[src/rtl/ultrasonic_pkg.sv]
// Shared types, default timings and the echo-width rule for the ultrasonic echo emulator.
package ultrasonic_pkg;

  localparam int unsigned CYC_PER_CM_DEF   = 5831;
  localparam int unsigned TRIG_MIN_CYC_DEF = 1000;
  localparam int unsigned BURST_CYC_DEF    = 20000;
  localparam int unsigned MAX_CM_DEF       = 400;
  localparam int unsigned MAX_ECHO_CYC_DEF = 3800000;
  localparam int unsigned HOLDOFF_CYC_DEF  = 6000000;

  localparam int CNT_W  = 23;
  localparam int HI_W   = 16;
  localparam int DIST_W = 9;

  typedef enum logic [2:0] {
    ST_IDLE    = 3'd0,
    ST_TRIG_HI = 3'd1,
    ST_BURST   = 3'd2,
    ST_ECHO    = 3'd3,
    ST_HOLDOFF = 3'd4
  } state_e;

  // Zero or beyond-range distances report the sensor's "no target" pulse width.
  function automatic logic [CNT_W-1:0] echo_width(input logic [DIST_W-1:0] d,
                                                  input int unsigned cpc,
                                                  input int unsigned max_cm,
                                                  input int unsigned max_echo);
    if (d != '0 && 32'(d) <= max_cm) return CNT_W'(32'(d) * cpc);
    return CNT_W'(max_echo);
  endfunction

endpackage

[src/rtl/bit_sync.sv]
// Two-flop synchroniser for a single asynchronous level (trigger input, echo capture).
module bit_sync (
  input  logic clk,
  input  logic rst_n,
  input  logic d_i,
  output logic q_o
);

  logic [1:0] ff_q;

  always_ff @(posedge clk or negedge rst_n) begin
    if (!rst_n) ff_q <= '0;
    else        ff_q <= {ff_q[0], d_i};
  end

  assign q_o = ff_q[1];

endmodule

[src/rtl/ultrasonic_echo_emulator.sv]
// HC-SR04 style target emulator: validates the trigger pulse, waits out the burst,
// then returns an echo whose width encodes the latched distance.
module ultrasonic_echo_emulator
  import ultrasonic_pkg::*;
#(
  parameter int unsigned CYC_PER_CM   = CYC_PER_CM_DEF,
  parameter int unsigned TRIG_MIN_CYC = TRIG_MIN_CYC_DEF,
  parameter int unsigned BURST_CYC    = BURST_CYC_DEF,
  parameter int unsigned MAX_CM       = MAX_CM_DEF,
  parameter int unsigned MAX_ECHO_CYC = MAX_ECHO_CYC_DEF,
  parameter int unsigned HOLDOFF_CYC  = HOLDOFF_CYC_DEF
) (
  input  logic              clk,
  input  logic              rst_n,
  input  logic              trig,
  input  logic [DIST_W-1:0] dist_cm,
  output logic              echo,
  output logic              busy,
  output logic              short_trig,
  output logic              meas_done
);

  // BURST is entered one clock after the fall is seen, so it lasts BURST_CYC-1 clocks.
  localparam logic [CNT_W-1:0] BURST_LOAD = CNT_W'(BURST_CYC - 2);
  localparam logic [CNT_W-1:0] HOLD_LOAD  = CNT_W'(HOLDOFF_CYC - 1);

  logic              trig_s;
  logic              trig_prev_q;
  state_e            state_q, state_d;
  logic [HI_W-1:0]   hi_cnt_q, hi_cnt_d;
  logic [CNT_W-1:0]  cnt_q, cnt_d;
  logic [DIST_W-1:0] dist_q, dist_d;
  logic              echo_q, echo_d;
  logic              short_q, short_d;
  logic              done_q, done_d;

  bit_sync u_trig_sync (
    .clk   (clk),
    .rst_n (rst_n),
    .d_i   (trig),
    .q_o   (trig_s)
  );

  always_comb begin
    state_d  = state_q;
    hi_cnt_d = hi_cnt_q;
    cnt_d    = cnt_q;
    dist_d   = dist_q;
    echo_d   = echo_q;
    short_d  = 1'b0;
    done_d   = 1'b0;
    case (state_q)
      ST_IDLE: begin
        // Edge, not level: a trigger still high from an earlier pulse is ignored.
        if (trig_s && !trig_prev_q) begin
          state_d  = ST_TRIG_HI;
          hi_cnt_d = HI_W'(1);
        end
      end
      ST_TRIG_HI: begin
        if (trig_s) begin
          if (hi_cnt_q != '1) hi_cnt_d = hi_cnt_q + HI_W'(1);
        end else if (32'(hi_cnt_q) >= TRIG_MIN_CYC) begin
          state_d = ST_BURST;
          dist_d  = dist_cm;
          cnt_d   = BURST_LOAD;
        end else begin
          state_d = ST_IDLE;
          short_d = 1'b1;
        end
      end
      ST_BURST: begin
        if (cnt_q == '0) begin
          state_d = ST_ECHO;
          echo_d  = 1'b1;
          cnt_d   = echo_width(dist_q, CYC_PER_CM, MAX_CM, MAX_ECHO_CYC) - CNT_W'(1);
        end else begin
          cnt_d = cnt_q - CNT_W'(1);
        end
      end
      ST_ECHO: begin
        if (cnt_q == '0) begin
          state_d = ST_HOLDOFF;
          echo_d  = 1'b0;
          done_d  = 1'b1;
          cnt_d   = HOLD_LOAD;
        end else begin
          cnt_d = cnt_q - CNT_W'(1);
        end
      end
      ST_HOLDOFF: begin
        if (cnt_q == '0) state_d = ST_IDLE;
        else             cnt_d   = cnt_q - CNT_W'(1);
      end
      default: state_d = ST_IDLE;
    endcase
  end

  always_ff @(posedge clk or negedge rst_n) begin
    if (!rst_n) begin
      state_q     <= ST_IDLE;
      trig_prev_q <= 1'b0;
      hi_cnt_q    <= '0;
      cnt_q       <= '0;
      dist_q      <= '0;
      echo_q      <= 1'b0;
      short_q     <= 1'b0;
      done_q      <= 1'b0;
    end else begin
      state_q     <= state_d;
      trig_prev_q <= trig_s;
      hi_cnt_q    <= hi_cnt_d;
      cnt_q       <= cnt_d;
      dist_q      <= dist_d;
      echo_q      <= echo_d;
      short_q     <= short_d;
      done_q      <= done_d;
    end
  end

  assign echo       = echo_q;
  assign short_trig = short_q;
  assign meas_done  = done_q;
  assign busy       = (state_q != ST_IDLE) && (state_q != ST_TRIG_HI);

endmodule

[config.mk]
export PLATFORM = asap7
export DESIGN_NAME = ultrasonic_echo_emulator
export DESIGN_NICKNAME = d
export VERILOG_FILES = /design/src/rtl/ultrasonic_pkg.sv /design/src/rtl/bit_sync.sv /design/src/rtl/ultrasonic_echo_emulator.sv
export SDC_FILE = /design/constraint.sdc
export NUM_CORES = 1
export LEC_CHECK = 0
export BUFFER_PORTS_ARGS = -buffer_cell BUFx2_ASAP7_75t_R
export CELL_PAD_IN_SITES_DETAIL_PLACEMENT = 1
export CELL_PAD_IN_SITES_GLOBAL_PLACEMENT = 1
export CORE_ASPECT_RATIO = 1.5
export CORE_UTILIZATION = 56
export CORNER = BC
export DETAILED_ROUTE_END_ITERATION = 12
export PLACE_DENSITY = 0.91
export SYNTH_ARGS = -nofsm -noshare
export SYNTH_HDL_FRONTEND = slang
export SYNTH_SLANG_ARGS = --single-unit
export TNS_END_PERCENT = 5
[constraint.sdc]
# times in ps, capacitances in fF
create_clock -name clk -period 1245 [get_ports clk]
set_clock_uncertainty 10 [all_clocks]
set_input_delay 62.25 -clock clk [delete_from_list [all_inputs] [get_ports clk]]
set_output_delay 62.25 -clock clk [all_outputs]
set_load 0.5 [all_outputs]
Word level (Yosys, flattened, before mapping):

Index checks and enable logic that the tools add are counted.
W data, S select, Z words.

* register bits after elaboration: 57
* input port bits: 12

* $add $sub $neg: 3
* $mul: 1
* magnitude comparators: 2
* eq/ne operators: 15
* mux-type cells: 32
* bitwise logic cells: 1
* reductions and logical operators: 16

Operators by type and width (number)
* $mux W23: 9
* $pmux W23 S4: 1
* $mux W16: 3
* $sub A23 B1 Y23 const B: 2
* $pmux W16 S2: 1
* $logic_not A23 Y1: 1
* $mul A9 B13 Y22 const B: 1
* $add A16 B1 Y16 const B: 1
* $ge A16 B10 Y1 const B: 1
* $ne A16 B16 Y1 const B: 1
* $ne A2 B2 Y1 const B: 8
* $mux W3: 5
* $pmux W3 S5: 1
* $mux W1: 10
* $le A9 B9 Y1 const B: 1
* $reduce_bool A9 Y1: 1
* $reduce_and A4 Y1: 2
* $eq A3 B2 Y1 const B: 2
* $reduce_and A3 Y1: 2
* $reduce_and A5 Y1: 1
* $reduce_bool A2 Y1: 2
* $reduce_bool A4 Y1: 1
* $eq A3 B1 Y1 const B: 1
* $eq A3 B3 Y1 const B: 1
* 9 further kinds: 11

Longest topological paths before layout:

* depth in word-level cells: 11
* mapped depth: 18
* gate-level depth less buffers: 17

Cells and area by module:

From an unflattened synthesis, not the netlist that was laid out.

* cell total of the unflattened synthesis: 675
* area total of the unflattened synthesis: 85.891 um2

Modules (own cells, without submodules)
* ultrasonic_echo_emulator: times used 1, cells each 670, area an instance 84.943 um2
* bit_sync: times used 1, cells each 5, area an instance 0.948 um2

Least setup slack after synthesis:

Ideal clock, no wire load.

* path kind: register to register
* start point: reg dist_q[4]
* end point: reg cnt_q[19]
* library setup time: 14.6 ps
* arrival: 503.1 ps
* data required time: 1220.4 ps
* setup slack: 717.4 ps
* cell stages (with the launch flop): 18
* period minus slack after synthesis: 527.6 ps
* path through: DFFASRHQNx1 > BUFx6f > BUFx6f > BUFx2 > XNOR2x2 > XNOR2x2 > XNOR2x2 > FAx1 > FAx1 > NAND2x1 > AO221x1 > AO32x1 > AND3x1 > AND5x1 > OR4x1 > XNOR2x1 > OA211x2 > OR2x2

* cells in the longest elaborated chain, start to end: 11
* elaborated cells on any way between the ends: 14
* those cells by class: add/sub: 1; mul: 1; order compare: 1; mux: 9; reduce/logical: 2

RTL lines
* start, declared: RTL line ultrasonic_echo_emulator.sv:32 `logic [DIST_W-1:0] dist_q, dist_d;`
* start signal, assigned: RTL line ultrasonic_echo_emulator.sv:114 `dist_q <= dist_d;`
* parallel branches: the longest is 5 deep, another holds $mul A9 B13 Y22
* $mux W23 (*): RTL line ultrasonic_pkg.sv:29 `return CNT_W'(max_echo);`
* $mux W23 (*): RTL line ultrasonic_echo_emulator.sv:73 `if (cnt_q == '0) begin`
* $mux W23 (*): RTL line ultrasonic_echo_emulator.sv:52 `case (state_q)`
* $sub A23 B1 Y23 (*): RTL line ultrasonic_echo_emulator.sv:76 `cnt_d = echo_width(dist_q, CYC_PER_CM, MAX_CM, MAX_ECHO_CYC) - CNT_W'(1);`
* $mux W23 (*): RTL line ultrasonic_echo_emulator.sv:73
* $pmux W23 S4 (*): RTL line ultrasonic_echo_emulator.sv:52
* end signal, assigned: RTL line ultrasonic_echo_emulator.sv:113 `cnt_q <= cnt_d;`
* end, declared: RTL line ultrasonic_echo_emulator.sv:31 `logic [CNT_W-1:0] cnt_q, cnt_d;`

Mark *: on every way between the ends. The select of a mux whose other input is x is not followed.
A chain may end at the register's enable or synchronous reset.

Worst setup path after layout:

* start point: reg dist_q[7]
* end point: reg cnt_q[19]

Same word-level chain as after synthesis.

==> metrics <==
status=complete, no violations; worst endpoint required time=1267 ps; Ports=16; Synth Register Bits=between 50 and 60; Power Density=between 1000 and 1500 nW/um2; DR DRC count=0; Vias=6708; sequential cell area=approximately 22 um2; length in cells of the worst reg-to-reg path=16; fin nets=795; cell taking the most area after synthesis=DFFASRHQNx1; RSZ-0062 raised after global routing=no; buffer levels on the longest clock path=2; Root Driver=BUFx4; maximum vdd ir drop=969.4 uV; WHS Path Cells=1; total gr overflow=0; worst-path maximum fanout=22; crit share post-route=48.99%; PortBufs=15; hpwl dp=1678 um; final wirelength=between 2000 and 2500 um; DR WL/cell=~2.4 um; Post-Syn Area=92.73 um2; Yosys warnings=1; total of max-cap violations=0; pre-CTS WS=646.6 ps; crit path launch type=register; # fillers=1221; ANT nets after route=0; vias per inst=7.597; Finish-stage setup viols=0; fmax=1640 MHz; r2r setup slk=635 ps; crit path to=cnt_q[19]; asr flop ratio synth=100.0%; antenna cell count=0; Starting Density=56.52%; CP endpoint kind=register; Slew Viols, Final=0; Slew headroom=41.04%; top cell type's share of synthesized area=23.30%; Avg Cell Area, Syn=about 0.13 um2; area taken by multi-input logic gates=65.20 um2; Setup Fix Bufs, Post-CTS=0; Die Y=17.76 um; CTS tree=built; Unique masters post-synth=between 40 and 50; largest net degree at the start of global routing=58; area delta synth->final=5.833%; DRT Pass-1 Iters=4; Skew-Pair Late Insertion Delay=between 40 and 50 ps; WS Path Type=reg -> reg; worst-margin pin slew=between 150 and 200 ps; largest cells by area after synthesis=DFFASRHQNx1 (23%), XNOR2x2 (8.0%), NAND2x1 (5.8%); Hold Vio Cnt, Final=0; clk sinks=57; fin crit period=between 600 and 700 ps; clock-pin slew of the registers on the worst-case setup and hold paths=between 15 and 20 ps; sequential-to-total area share from yosys stat=23.30%; chip width=12.51 um; first-pass GRT wire length=3286 um; core footprint=around 160 um2; dominant synthesized flop cell=DFFASRHQNx1; Iter 0 DRT Violations=113; worst reg2reg startpoint=dist_q[7]; synthesized instance count=720; critical path data arrival time=632 ps; reg2reg end=cnt_q[19]; Leakage=61.95 nW; CP startpoint=dist_q[7]; hold_buf cts=0; HP Class=in -> reg; share of layout cells above drive strength 1=approximately 34%; worst setup margin=635.1 ps; Setup TNS Final=0 ps; GR Util All Layers=11.57%; CTS H-tree lvls=3; Resized cells post-CTS=0; row count=58; Num CTS Buffers=9; number of global-route vias before repair=between 6000 and 7000; RD Place Congestion=between 0.5 and 0.6; die area=222.1 um2
[through the flow]
| stage | instance area [um2] | hold WS [ps] | util, % | power, mW | std cells |
|---|---|---|---|---|---|
| 6_report | 98.14 | 2.659 | 59.82 | 0.1340 | 883 |
| 5_1_grt | 98.14 | 0.2777 | 59.82 | 0.1377 | 883 |
| 4_1_cts | 98.14 | 1.413 | 59.82 | 0.1342 | 883 |
| 3_5_place_dp | 96.20 | 22.63 | 58.64 | 0.07594 | 867 |
| 3_3_place_gp | 96.20 | 21.39 | 58.64 | 0.07559 | 867 |
| 2_1_floorplan | 95.18 | 20.83 | - | 0.07267 | 776 |
[worst max-delay path, cell delays in order (launching register included)]
cell and delay (ps):
DFFASRHQNx1 98, INVx1 45, NAND2x1 34, AO21x1 18, OA211x2 22, FAx1 63
INVx1 14, FAx1 103, AND2x2 35, OA21x2 14, INVx1 6, AND3x1 21
AND5x1 31, OR4x1 19, XNOR2x1 18, OA211x2 21, OR2x2 14
[cells in the mapped netlist, types with 4 or more instances]
cell          n
NAND2x1      62
DFFASRHQNx1  57
AO21x1       53
INVx1        51
OA21x2       48
XNOR2x2      46
AND3x1       43
AND2x2       41
OR3x1        36
BUFx2        27
AOI21x1      22
OA211x2      22
FAx1         21
NOR2x1       21
XOR2x2       21
OAI21x1      20
OR2x2        17
AND4x1       13
OR4x1        13
OA31x2        9
BUFx3         7
MAJx2         7
BUFx6f        6
OAI22x1       6
AND5x1        5
AOI22x1       5
AOI211x1      4
[how the worst min path moves through the flow]
stage	startpoint	end
after floorplan	u_trig_sync.ff_q[0]	u_trig_sync.ff_q[1]
after global placement	u_trig_sync.ff_q[0]	u_trig_sync.ff_q[1]
after detailed placement	u_trig_sync.ff_q[0]	u_trig_sync.ff_q[1]
after CTS	trig	u_trig_sync.ff_q[0]
after global routing	trig	u_trig_sync.ff_q[0]
final	trig	u_trig_sync.ff_q[0]
[per-layer routing]
metal | track usage [%] | wire, um | up-vias
M1 | - | - | 2509
M5 | 2.478 | 48 | 0
M3 | 29.94 | 1314 | 262
M4 | 1.529 | 107 | 38
M6 | 0 | 0 | 0
M7 | 0 | 0 | -
M2 | 20.66 | 617 | 3899
[cells by family (layout without fill, tap and decap cells)]
logic type	count (synthesis)	after routing	share of synthesized area, %
AO/OA/AOI/OAI	207	207	26.02
XOR/XNOR	69	69	11.97
adder cells (fa/ha/maj)	28	28	5.613
buffers and inverters	94	85	6.336
flip-flops	57	57	23.30
other	1	57	0.04717
AND/OR/NAND/NOR	264	264	26.71
[flip-flops by register name (all words and copies together), names as in the netlist]
signal	cells
meas_done	1
state_q	3
hi_cnt_q	16
cnt_q	23
trig_prev_q	1
short_trig	1
u_trig_sync.ff_q	2
dist_q	9
echo	1
[cell usage in the layout, fill, tap and decap left out, types with 5 or more instances in the layout]
cell	count
MAJx2	7
OA21x2	48
OR4x1	13
TIEHIx1	57
AOI21x1	22
AND4x1	13
OR3x1	36
AND5x1	5
AND2x2	41
OAI21x1	20
BUFx4	9
OAI22x1	6
OA31x2	9
INVx1	51
FAx1	21
DFFASRHQNx1	57
OA211x2	22
AOI22x1	5
NOR2x1	21
XOR2x2	21
AND3x1	43
NAND2x1	62
AO21x1	53
XNOR2x2	46
BUFx2	15
OR2x2	17
[layout make-up]
cell class / count / share of cell area [%]
clock inverter: 6 / 0.8023
clock buffer: 10 / 1.174
timing repair buffer: 15 / 1.114
tie: 57 / 2.540
sequential: 57 / 22.02
tap: 116 / 3.447
multi-input combinational: 568 / 66.44
inverter: 54 / 2.466
[power by group]
group | total [mW] | internal, mW | switching (mW)
sequential | 0.0492 | 0.0449 | 0.00433
clock | 0.0591 | 0.0262 | 0.0329
combinational | 0.0257 | 0.0112 | 0.0145
total | 0.134 | 0.0823 | 0.0517
(Power assumes the default switching activity.)
